==> config.mk <==
export PLATFORM = ihp-sg13g2
export DESIGN_NAME = time_set_ctrl
export DESIGN_NICKNAME = d
export VERILOG_FILES = /design/src/rtl/time_set_ctrl_pkg.sv /design/src/rtl/time_set_ctrl_mod_counter.sv /design/src/rtl/time_set_ctrl.sv
export SDC_FILE = /design/constraint.sdc
export NUM_CORES = 1
export LEC_CHECK = 0
export ABC_AREA = 0
export CELL_PAD_IN_SITES_DETAIL_PLACEMENT = 1
export CELL_PAD_IN_SITES_GLOBAL_PLACEMENT = 1
export CORE_MARGIN = 25
export CORE_UTILIZATION = 30
export CTS_BUF_LIST = sg13g2_buf_16
export DETAILED_ROUTE_END_ITERATION = 10
export DONT_BUFFER_PORTS = 1
export GPL_ROUTABILITY_DRIVEN = 0
export PLACE_DENSITY_LB_ADDON = 0.1
export SKIP_CTS_REPAIR_TIMING = 1
export SYNTH_ARGS = -nofsm -noshare
export SYNTH_HDL_FRONTEND = slang
export SYNTH_SLANG_ARGS = --single-unit
==> constraint.sdc <==
create_clock -name CLK -period 2.65 [get_ports CLK]
set_clock_uncertainty 0.05 [all_clocks]
set_input_delay 0.795 -clock CLK [delete_from_list [all_inputs] [get_ports CLK]]
set_output_delay 0.795 -clock CLK [all_outputs]
set_load 0.01 [all_outputs]
==> src/rtl/time_set_ctrl_pkg.sv <==
// Shared definitions for the digital-clock core: set-state encodings and field widths.
package time_set_ctrl_pkg;

  localparam int HR_W = 5;
  localparam int MS_W = 6;

  typedef enum logic [1:0] {
    ST_RUN     = 2'b00,
    ST_SET_HR  = 2'b01,
    ST_SET_MIN = 2'b10,
    ST_RSVD    = 2'b11
  } set_state_t;

endpackage

==> src/rtl/time_set_ctrl_mod_counter.sv <==
// Modulo-(MAX+1) up/down counter used for the seconds, minutes and hours fields.
// wrap flags an increment at (or, defensively, above) MAX so the next field can carry.
module mod_counter #(
  parameter int W   = 6,
  parameter int MAX = 59
) (
  input  logic         CLK,
  input  logic         RST,
  input  logic         inc,
  input  logic         dec,
  input  logic         clr,
  output logic [W-1:0] q,
  output logic         wrap
);

  localparam logic [W-1:0] MAX_Q = W'(MAX);

  assign wrap = inc && (q >= MAX_Q);

  // Field register: clear beats inc, inc beats dec; both directions wrap within 0..MAX.
  always_ff @(posedge CLK) begin
    if (!RST) begin
      q <= '0;
    end else if (clr) begin
      q <= '0;
    end else if (inc) begin
      q <= (q >= MAX_Q) ? '0 : q + W'(1);
    end else if (dec) begin
      q <= ((q == '0) || (q > MAX_Q)) ? MAX_Q : q - W'(1);
    end
  end

endmodule

==> src/rtl/time_set_ctrl.sv <==
// Digital-clock core: hours/minutes/seconds keeping plus the user time-setting FSM
// and the blink enables for the display encoder. All outputs come from registers.
module time_set_ctrl
  import time_set_ctrl_pkg::*;
#(
  parameter int HOUR_MAX = 23,
  parameter int MIN_MAX  = 59,
  parameter int SEC_MAX  = 59
) (
  input  logic            CLK,
  input  logic            RST,
  input  logic            tick_1hz,
  input  logic            mode_pulse,
  input  logic            inc_pulse,
  input  logic            dec_pulse,
  output logic [HR_W-1:0] hours,
  output logic [MS_W-1:0] minutes,
  output logic [MS_W-1:0] seconds,
  output logic [1:0]      set_state,
  output logic            blink_hr,
  output logic            blink_min
);

  set_state_t state_q, state_d;
  logic       phase_q, phase_d;
  logic       sec_inc, sec_clr;
  logic       min_inc, min_dec;
  logic       hr_inc, hr_dec;
  logic       sec_wrap, min_wrap, hr_wrap_unused;
  logic       edit_inc, edit_dec;

  // inc wins over dec when both buttons pulse in the same cycle.
  assign edit_inc = inc_pulse;
  assign edit_dec = dec_pulse & ~inc_pulse;

  mod_counter #(.W(MS_W), .MAX(SEC_MAX)) u_sec (
    .CLK(CLK), .RST(RST), .inc(sec_inc), .dec(1'b0), .clr(sec_clr),
    .q(seconds), .wrap(sec_wrap)
  );

  mod_counter #(.W(MS_W), .MAX(MIN_MAX)) u_min (
    .CLK(CLK), .RST(RST), .inc(min_inc), .dec(min_dec), .clr(1'b0),
    .q(minutes), .wrap(min_wrap)
  );

  mod_counter #(.W(HR_W), .MAX(HOUR_MAX)) u_hr (
    .CLK(CLK), .RST(RST), .inc(hr_inc), .dec(hr_dec), .clr(1'b0),
    .q(hours), .wrap(hr_wrap_unused)
  );

  // Next state, counter steering and blink phase; mode has priority over inc/dec.
  always_comb begin
    state_d = state_q;
    phase_d = phase_q;
    sec_inc = 1'b0;
    sec_clr = 1'b0;
    min_inc = 1'b0;
    min_dec = 1'b0;
    hr_inc  = 1'b0;
    hr_dec  = 1'b0;
    case (state_q)
      ST_RUN: begin
        // Timekeeping continues even on the edge that enters SET_HR.
        sec_inc = tick_1hz;
        min_inc = sec_wrap;
        hr_inc  = min_wrap;
        if (mode_pulse) state_d = ST_SET_HR;
      end
      ST_SET_HR: begin
        if (mode_pulse) begin
          state_d = ST_SET_MIN;
        end else begin
          hr_inc = edit_inc;
          hr_dec = edit_dec;
          if (edit_inc || edit_dec) phase_d = 1'b1;
          else if (tick_1hz)        phase_d = ~phase_q;
        end
      end
      ST_SET_MIN: begin
        if (mode_pulse) begin
          state_d = ST_RUN;
          sec_clr = 1'b1;
        end else begin
          min_inc = edit_inc;
          min_dec = edit_dec;
          if (edit_inc || edit_dec) phase_d = 1'b1;
          else if (tick_1hz)        phase_d = ~phase_q;
        end
      end
      default: state_d = ST_RUN;
    endcase
    if (state_d != state_q) phase_d = 1'b1;
  end

  // State, phase and the registered blink enables derived from their next values.
  always_ff @(posedge CLK) begin
    if (!RST) begin
      state_q   <= ST_RUN;
      phase_q   <= 1'b1;
      blink_hr  <= 1'b1;
      blink_min <= 1'b1;
    end else begin
      state_q   <= state_d;
      phase_q   <= phase_d;
      blink_hr  <= (state_d != ST_SET_HR)  | phase_d;
      blink_min <= (state_d != ST_SET_MIN) | phase_d;
    end
  end

  assign set_state = state_q;

endmodule

==> summary.md, run 1 <==
| Metric | Value |
|---|---|
| Clock tree sinks | 22 |
| Main combinational cell family by area after synthesis | simple AND/OR/NAND/NOR gates |
| Routed Antenna Nets | 0 |
| Dpl hpwl | 5680 um |
| Mapped cell area | 3040 um2 |
| Die Wd | 151 um |
| H-tree levels | 2 |
| Setup TNS | 0 ps |
| Register share of total power | 0.507 |
| Worst Path Required | 2580 ps |
| Switch share | 0.181 |
| Endpoints failing hold | 0 |
| DP Cell Count | 242 |
| DR WL/cell | 28.6 um |
| CP Class | primary input to register |
| Most used flip-flop cell after synthesis | dfrbpq_1 |
| Switch Pwr | 0.000169 W |
| Tcrit/Tclk final | 0.596 |
| Ant. Diodes | 0 |
| Vert. Die Dim | 151 um |
| Die area | 22700 um2 |
| Post-synthesis compound-gate area fraction | 0.207 |
| CP bufs+invs | 1 |
| Iteration-0 DRC Markers | 122 |
| Global-route wire length before repair | 11300 um |
| Area leader, netlist | dfrbpq_1 |
| Initial core utilization | 0.310 |
| Tap cells | 0 |
| Root Driver | buf_16 |
| Relative slew slack | 0.864 |
| Fin crit period | 1580 ps |
| Cells along the critical path | nand4_1, buf_1, nand2_1, o21ai_1, a221oi_1 |
| Number of setup violations in the final report | 0 |
| Most frequent cells in the layout | 23 x nand2_1, 23 x o21ai_1, 22 x dfrbpq_1, 22 x tiehi, 21 x a21oi_1 |
| CP peak stage delay | 200 ps |
| I/O pin count | 27 |
| Total power draw | 0.000934 W |
| Clock Latency Late Sink | 130 ps |
| Clock buffer count from CTS | 5 |
| DRT Pass-1 Iters | 4 |
| Status | finished clean |
| Yosys cell types | 35 |
| Clock slew seen by the registers of the worst setup and hold paths | 20 ps |
| Fillers | 728 |
| RSZ-0062 raised after global routing | false |
| Clock power share | 0.415 |
| Cell Count, Final, Fillers Out | 249 |
| Worst slew pin tran | 342 ps |
| Initial antenna violation count | 0 |
| Port buffer count | 0 |
| CTS max path bufs | 2 |
| Area contributors post-synth | dfrbpq_1 35%, o21ai_1 6.9%, a21oi_1 6.3%, nand2_1 5.5%, nand3_1 3.9% |
| Mapped Cells | 224 |
| Mux contribution to synthesized area | 0.0119 |
| GR Util All Layers | 0.0448 |
| Nets | 255 |
| Largest net degree at the start of global routing | 13 |
| Logic pwr share | 0.077 |
| Flop2flop setup slack | 1180 ps |
| Leakage | 394 nW |
| CTS tree | built |
| Worst Setup Start Kind | primary input |
| Max stage delay cell, worst path | nand4_1 |
| MaxCap Viol Count | 0 |
| Max-fanout violation count | 0 |
| Final WL | 7120 um |
| Pwr Density | 278 nW/um2 |
| Synth Register Bits | 22 |
| Max IR drop VDD | 0.00301 V |
| Synthesis warning total | 1 |
| Layout cell share with drive strength beyond 1 | 0.0522 |
| Vias | 1609 |
| Nature of the critical path endpoint | register |
| Area share of the leading cell type in the synthesized netlist | 0.354 |
| Worst endpoint data arrival time | 1510 ps |
| Vias/cell | 6.46 |
| Internal power | 0.000764 W |
| Row cnt | 26 |
| DR WL Metal3 | 3130 um |
| F_max | 0.633 GHz |
| CP Max Fanout | 7 |
| Post-route DRC | 0 |
| Sequential element share of the synthesized area | 0.354 |
| DR WL Metal4 | 83 um |
| XOR/XNOR Fraction of Synth Area | 0.0286 |
| Core area | 9810 um2 |
| Area delta synth->final | 10.3% |
| GR Overflow Total | 0 |
| Number of global-route vias before repair | 1688 |
| Max Transition Viols Final | 0 |
| Syn_area_per_cell | 13.6 um2 |
| Hold Path Class | register to register |
| Simple-gate share of the synthesized area | 0.327 |
| Top Family by Delay on Critical Path | simple AND/OR/NAND/NOR gates |
| Wl on Metal2 | 3910 um |
[cells by family (layout without fill, tap and decap cells)]
| family | Yosys count | after routing |
|---|---|---|
| AO/OA/AOI/OAI | 62 | 62 |
| XOR/XNOR | 6 | 6 |
| AND/OR/NAND/NOR | 107 | 107 |
| flip-flops | 22 | 22 |
| other | 1 | 22 |
| buffers and inverters | 24 | 28 |
| multiplexers | 2 | 2 |
[state kept, by name (all words and copies together) (netlist names)]
register / flops
blink_hr: 1
blink_min: 1
phase_q: 1
set_state: 2
u_hr.q: 5
u_min.q: 6
u_sec.q: 6
[path summary, 6_finish.rpt]
check                                        startpoint                 endpoint  cells past startpoint
worst max-delay path                           tick_1hz  u_min.q[0]$_SDFFE_PN0P_                      5
worst min-delay path            set_state[1]$_SDFF_PN0_  set_state[0]$_SDFF_PN0_                      1
worst max register to register  u_sec.q[3]$_SDFFE_PP0P_  u_min.q[0]$_SDFFE_PN0P_                      6
worst min register to register  set_state[1]$_SDFF_PN0_  set_state[0]$_SDFF_PN0_                      1
[layout make-up]
class,count,area (um2),area share
clock buffers,5,227,0.0676
clock inverters,2,10.9,0.00324
inverters,14,79.8,0.0238
multi-input cells,177,1750,0.521
flip-flops and latches,22,1080,0.321
tie cells,22,160,0.0476
repair buffers,7,50.8,0.0151
[cell usage after synthesis (2+ instances only)]
library cell / number
nor2b_1: 6
nor2_1: 15
nor4_1: 5
a221oi_1: 5
nor3_1: 9
xor2_1: 2
and2_1: 6
nand3_1: 13
buf_1: 2
dfrbpq_1: 22
or3_1: 2
a22oi_1: 4
mux2_1: 2
a21o_1: 8
or2_1: 2
nand3b_1: 3
and4_1: 4
nand2_1: 23
inv_1: 12
a21oi_1: 21
xnor2_1: 4
o21ai_1: 23
buf_4: 5
nand4_1: 6
nand2b_1: 6
nor2_2: 2
inv_2: 2
buf_2: 2
and3_1: 2
[power groups by stage]
stage | logic [W] | clock network [W] | registers [W]
after floorplan | 0.0000600 | 0 | 0.000474
after global placement | 0.0000725 | 0 | 0.000478
after detailed placement | 0.0000717 | 0 | 0.000478
after CTS | 0.0000722 | 0.000398 | 0.000475
after global routing | 0.0000840 | 0.000412 | 0.000477
final | 0.0000722 | 0.000388 | 0.000474
[metrics by stage]
stage	hold WS, ps	setup WS (ps)	util	cell area, um2
3_5_place_dp	266	918	0.318	3120
4_1_cts	272	1060	0.342	3350
3_3_place_gp	263	917	0.318	3120
6_report	262	1070	0.342	3350
5_1_grt	293	986	0.342	3350
2_1_floorplan	249	1020	-	3200
[metal layers]
metal	GRT usage	vias to the layer above	share of wire
Metal5	0	-	0
Metal1	-	840	-
Metal4	0	0	0.012
Metal2	0.115	752	0.55
Metal3	0.0698	17	0.44
[worst register-to-register path, stage delays in order, from the launching register on]
cell and delay (ps):
dfrbpq_1 250, and3_1 230, nand4_1 280, buf_1 190
nand2_1 80, o21ai_1 60, a221oi_1 180
(Power assumes the default switching activity.)
==> run 2, diff against run 1 <==
==> constraint.sdc (replaced) <==
create_clock -name CLK -period 1.6 [get_ports CLK]
set_clock_uncertainty 0.05 [all_clocks]
set_input_delay 0.48 -clock CLK [delete_from_list [all_inputs] [get_ports CLK]]
set_output_delay 0.48 -clock CLK [all_outputs]
set_load 0.01 [all_outputs]
==> run 2 against run 1 <==
Register-to-register slack got worse by 940 ps. Cell area increased by 1.1%. Sequential power increased by 65%. Non-clock buffer count increased by 5. Largest cell class unchanged. Via count increased by 1.5%. Critical path type is now register to register. Worst setup slack got worse by 830 ps. Hold slack improved by 27 ps. Clock-buffer cell count unchanged. Die area unchanged. Sequential cell count unchanged.
==> summary.md, run 2 (same netlist as run 1, synthesis figures left out) <==
| Metric | Value |
|---|---|
| Largest net degree at the start of global routing | 13 (unchanged) |
| Max IR drop VDD | 0.00243 V (-19%) |
| Initial core utilization | 0.310 (unchanged) |
| H-tree levels | 2 (unchanged) |
| CP Class | register to register |
| Setup TNS | 0 ps (unchanged) |
| Storage cell area | 1080 um2 (unchanged) |
| Leakage | 388 nW (-1.4%) |
| Global-route wire length before repair | 11200 um (-0.90%) |
| Hold WS | 289 ps (+26.7 ps) |
| Nets | 260 (+2.0%) |
| Pwr Density | 460 nW/um2 (+65%) |
| CTS tree | built |
| Worst slew pin tran | 341 ps (-0.638 ps) |
| Hold Path Class | register to register |
| Vias | 1633 (+1.5%) |
| Endpoints failing hold | 0 (unchanged) |
| Dpl hpwl | 5530 um (-2.7%) |
| Area of the multi-input gates | 1750 um2 (unchanged) |
| Vert. Die Dim | 151 um (unchanged) |
| Worst r2r src | u_sec.q[4]$_SDFFE_PP0P_ |
| DR WL/cell | 27.8 um (-2.8%) |
| Tcrit/Tclk final | 0.852 |
| GR Util All Layers | 0.0440 (-0.000854) |
| Relative slew slack | 0.864 (about the same) |
| HP Start | u_sec.q[5]$_SDFFE_PP0P_ |
| Core area | 9810 um2 (unchanged) |
| Clock Latency Late Sink | 140 ps (about the same) |
| Root Driver | buf_16 |
| Clock tree sinks | 22 (unchanged) |
| Fillers | 746 (+2.5%) |
| Vias/cell | 6.43 (-0.51%) |
| Worst Path Required | 1540 ps (-1040 ps) |
| Area delta synth->final | 11.4% |
| Cell Count, Final, Fillers Out | 254 (+2.0%) |
| Status | finished clean |
| End of the worst hold path | u_sec.q[5]$_SDFFE_PP0P_ |
| Post-route DRC | 0 (unchanged) |
| CTS max path bufs | 2 (unchanged) |
| Final WL | 7060 um (-0.83%) |
| I/O pin count | 27 (unchanged) |
| RSZ-0062 raised after global routing | false |
| Die area | 22700 um2 (unchanged) |
| Worst Setup Start Kind | register |
| Port buffer count | 0 (unchanged) |
| Tap cells | 0 (unchanged) |
| Nature of the critical path endpoint | register |
| Fin crit period | 1360 ps |
| Die Wd | 151 um (unchanged) |
| MaxCap Viol Count | 0 (unchanged) |
| Clock slew seen by the registers of the worst setup and hold paths | 20 ps (about the same) |
| Largest registers | u_min.q (6), u_sec.q (6), u_hr.q (5) |
| Most frequent cells in the layout | 23 x nand2_1, 23 x o21ai_1, 22 x dfrbpq_1, 22 x tiehi, 21 x a21oi_1 |
| CP Max Fanout | 8 (+1) |
| Total power draw | 0.00156 W (+67%) |
| Ant. Diodes | 0 (unchanged) |
| F_max | 0.734 GHz |
| Number of global-route vias before repair | 1697 (+0.53%) |
| DRT Pass-1 Iters | 4 (unchanged) |
| Max-fanout violation count | 0 (unchanged) |
| GR Overflow Total | 0 (unchanged) |
| Flop2flop setup slack | 240 ps (-940 ps) |
| Row cnt | 26 (unchanged) |
| Iteration-0 DRC Markers | 79 (-35%) |
| Number of setup violations in the final report | 0 (unchanged) |
| DP Cell Count | 247 (+2.1%) |
| Worst endpoint data arrival time | 1310 ps (-200 ps) |
| Initial antenna violation count | 0 (unchanged) |
| FF-to-FF End | u_min.q[3]$_SDFFE_PN0P_ |
| Max Transition Viols Final | 0 (unchanged) |
| WHS Path Cells | 2 (+1) |
| Layout cell share with drive strength beyond 1 | 0.0512 (-0.00103) |
| Clock buffer count from CTS | 5 (unchanged) |
| Routed Antenna Nets | 0 (unchanged) |
| Worst-case reg-to-reg path depth | 5 (-1) |
==> run 2: stage by stage <==
stage	setup slack, ps	util	area, um2
2_1_floorplan	289	-	3200
3_3_place_gp	232	0.321	3150
3_5_place_dp	216	0.321	3150
4_1_cts	210	0.346	3390
5_1_grt	69.5	0.346	3390
6_report	237	0.346	3390
==> run 2: metal layers <==
layer,vias up,global-route usage,routed length (um)
Metal1,850,-,-
Metal2,771,0.113,3850
Metal3,10,0.0685,3160
Metal4,2,0,41
Metal5,-,0,10
==> run 2: worst max-delay path, stage by stage, from the launching register on <==
cell	delay, ps
dfrbpq_1	230
and3_1	220
and4_1	310
nor2_2	140
nand3b_1	120
a221oi_1	150
==> run 2: cell type report <==
class / instances / area share
Sequential cell: 22 / 0.318
Clock inverter: 2 / 0.00321
Multi-Input combinational cell: 177 / 0.516
Tie cell: 22 / 0.0471
Timing Repair Buffer: 12 / 0.0257
Clock buffer: 5 / 0.0669
Inverter: 14 / 0.0235
==> run 2: how the worst max path moves through the flow <==
stage / startpoint / endpoint / slack (ps) / cells past startpoint
after global routing: u_sec.q[4]$_SDFFE_PP0P_ / u_min.q[3]$_SDFFE_PN0P_ / 70 / 5
final: u_sec.q[4]$_SDFFE_PP0P_ / u_min.q[3]$_SDFFE_PN0P_ / 240 / 5
after floorplan: inc_pulse / u_min.q[3]$_SDFFE_PN0P_ / 290 / 6
after CTS: u_sec.q[4]$_SDFFE_PP0P_ / u_min.q[3]$_SDFFE_PN0P_ / 210 / 5
after global placement: u_sec.q[4]$_SDFFE_PP0P_ / u_min.q[3]$_SDFFE_PN0P_ / 230 / 5
after detailed placement: u_sec.q[4]$_SDFFE_PP0P_ / u_min.q[3]$_SDFFE_PN0P_ / 220 / 5
==> run 2: power by group <==
| part | switching (W) | internal (W) |
|---|---|---|
| registers | 0.0000221 | 0.000761 |
| logic | 0.0000749 | 0.0000479 |
| clock network | 0.000194 | 0.000459 |
==> run 3, diff against run 2 <==
--- a/config.mk
+++ b/config.mk
@@ -6,8 +6,8 @@
 export NUM_CORES = 1
 export LEC_CHECK = 0
 export ABC_AREA = 0
-export CELL_PAD_IN_SITES_DETAIL_PLACEMENT = 1
-export CELL_PAD_IN_SITES_GLOBAL_PLACEMENT = 1
+export CELL_PAD_IN_SITES_DETAIL_PLACEMENT = 0
+export CELL_PAD_IN_SITES_GLOBAL_PLACEMENT = 2
 export CORE_MARGIN = 25
 export CORE_UTILIZATION = 30
 export CTS_BUF_LIST = sg13g2_buf_16
==> run 3 against run 2 <==
Clock-buffer cell count unchanged. Fmax shrank 3.2%. Hold slack got worse by 9.0 ps. Critical path depth did not move. Via count increased by 1.0%. Global-route usage barely moved. Sequential share of layout area shrank 0.22 points.
==> summary.md, run 3 (same netlist as run 1, synthesis figures left out) <==
| Metric | Value |
|---|---|
| Status | finished clean |
| Vert. Die Dim | 151 um (unchanged) |
| Largest registers | u_min.q (6), u_sec.q (6), u_hr.q (5) |
| CTS tree | built |
| Routed Antenna Nets | 0 (unchanged) |
| Relative slew slack | 0.859 (-0.00463) |
| GR Overflow Total | 0 (unchanged) |
| Final WL | 6930 um (-1.8%) |
| Nature of the critical path endpoint | register |
| CP Max Fanout | 8 (unchanged) |
| H-tree levels | 2 (unchanged) |
| Vias | 1650 (+1.0%) |
| Dpl cell area | 3180 um2 (+0.75%) |
| Iteration-0 DRC Markers | 198 (+150%) |
| Die Wd | 151 um (unchanged) |
| Hold Path Class | register to register |
| Number of global-route vias before repair | 1651 (-2.7%) |
| DP Cell Count | 250 (+1.2%) |
| Nets | 263 (+1.2%) |
| Clock Latency Late Sink | 140 ps (about the same) |
| Worst Path Required | 1540 ps (about the same) |
| Clock tree sinks | 22 (unchanged) |
| Endpoints failing hold | 0 (unchanged) |
| Worst Setup Start Kind | register |
| Pwr Density | 456 nW/um2 (-0.84%) |
| Setup TNS | 0 ps (unchanged) |
| Dpl hpwl | 5400 um (-2.4%) |
| Leakage | 406 nW (+4.6%) |
| Global-route wire length before repair | 11100 um (-0.51%) |
| Number of setup violations in the final report | 0 (unchanged) |
| Max-fanout violation count | 0 (unchanged) |
| Initial core utilization | 0.310 (unchanged) |
| Area of the multi-input gates | 1750 um2 (unchanged) |
| Port buffer count | 0 (unchanged) |
| Ant. Diodes | 0 (unchanged) |
| Root Driver | buf_16 |
| Layout cell share with drive strength beyond 1 | 0.0545 (+0.00329) |
| DRT Pass-1 Iters | 4 (unchanged) |
| Final Cell Area | 3410 um2 (+0.70%) |
| Largest net degree at the start of global routing | 13 (unchanged) |
| Core area | 9810 um2 (unchanged) |
| Worst slew pin tran | 353 ps (+11.6 ps) |
| Cell Count, Final, Fillers Out | 257 (+1.2%) |
| CP Class | register to register |
| CTS max path bufs | 2 (unchanged) |
| GR Util All Layers | 0.0437 (-0.000315) |
| Row cnt | 26 (unchanged) |
| Tcrit/Tclk final | 0.880 (+0.0280) |
| Tap cells | 0 (unchanged) |
| Max IR drop VDD | 0.00409 V (+68%) |
| Vias/cell | 6.42 (-0.14%) |
| Most frequent cells in the layout | 23 x nand2_1, 23 x o21ai_1, 22 x dfrbpq_1, 22 x tiehi, 21 x a21oi_1 |
| Max Transition Viols Final | 0 (unchanged) |
| MaxCap Viol Count | 0 (unchanged) |
| Initial antenna violation count | 0 (unchanged) |
| F_max | 0.711 GHz (-3.2%) |
| Area delta synth->final | 12.2% |
| I/O pin count | 27 (unchanged) |
| Storage cell area | 1080 um2 (unchanged) |
| Fin util | 0.348 (+0.00240) |
| Fin crit period | 1410 ps (+44.7 ps) |
| Fillers | 676 (-9.4%) |
| Die area | 22700 um2 (unchanged) |
| DR WL/cell | 27.0 um (-3.0%) |
| Clock buffer count from CTS | 5 (unchanged) |
| Worst endpoint data arrival time | 1350 ps (+40 ps) |
| Post-route DRC | 0 (unchanged) |
| RSZ-0062 raised after global routing | false |
| Clock slew seen by the registers of the worst setup and hold paths | 20 ps (about the same) |
## run 3: cell types whose count changed in the layout (fill, tap and decap cells not counted), sizes merged
cell and delta:
buf +3
## run 3: power breakdown
part           internal (W)  total [W]  switching, W
sequential         0.000761   0.000781     0.0000197
combinational     0.0000483   0.000125     0.0000765
clock              0.000459   0.000651      0.000192
## run 3: layer usage
| layer | track usage | up-vias | wire length (um) | part of all wire |
|---|---|---|---|---|
| Metal5 | 0 | - | 0 | 0 |
| Metal4 | 0 | 0 | 208 | 0.030 |
| Metal3 | 0.0645 | 39 | 3000 | 0.43 |
| Metal2 | 0.116 | 755 | 3720 | 0.54 |
| Metal1 | - | 856 | - | - |
## run 3: area by class of cell
cell class	instances	share of cell area
Clock inverter	2	0.00319
Clock buffer	5	0.0664
Tie cell	22	0.0468
Multi-Input combinational cell	177	0.512
Sequential cell	22	0.316
Timing Repair Buffer	15	0.0324
Inverter	14	0.0234
## run 3: worst paths after layout
check             depth (start not counted)               startpoint  slack (ps)                      end
setup / recovery                          5  u_sec.q[4]$_SDFFE_PP0P_         190  u_min.q[3]$_SDFFE_PN0P_
hold / removal                            2  u_sec.q[5]$_SDFFE_PP0P_         280  u_sec.q[5]$_SDFFE_PP0P_
setup reg to reg                          5  u_sec.q[4]$_SDFFE_PP0P_         190  u_min.q[3]$_SDFFE_PN0P_
hold reg to reg                           2  u_sec.q[5]$_SDFFE_PP0P_         280  u_sec.q[5]$_SDFFE_PP0P_
## run 3: metrics by stage
step                      worst slack, ps  total power [W]  hold WS [ps]
after floorplan                       289         0.000885           249
after global placement                211         0.000916           296
after detailed placement              195         0.000912           282
after CTS                             180          0.00157           289
after global routing                 66.3          0.00161           315
final                                 193          0.00156           280
## run 3: critical path, cell delays in order, from the launching register on
cell,delay [ps]
dfrbpq_1,230
and3_1,230
and4_1,310
nor2_2,140
nand3b_1,130
a221oi_1,160
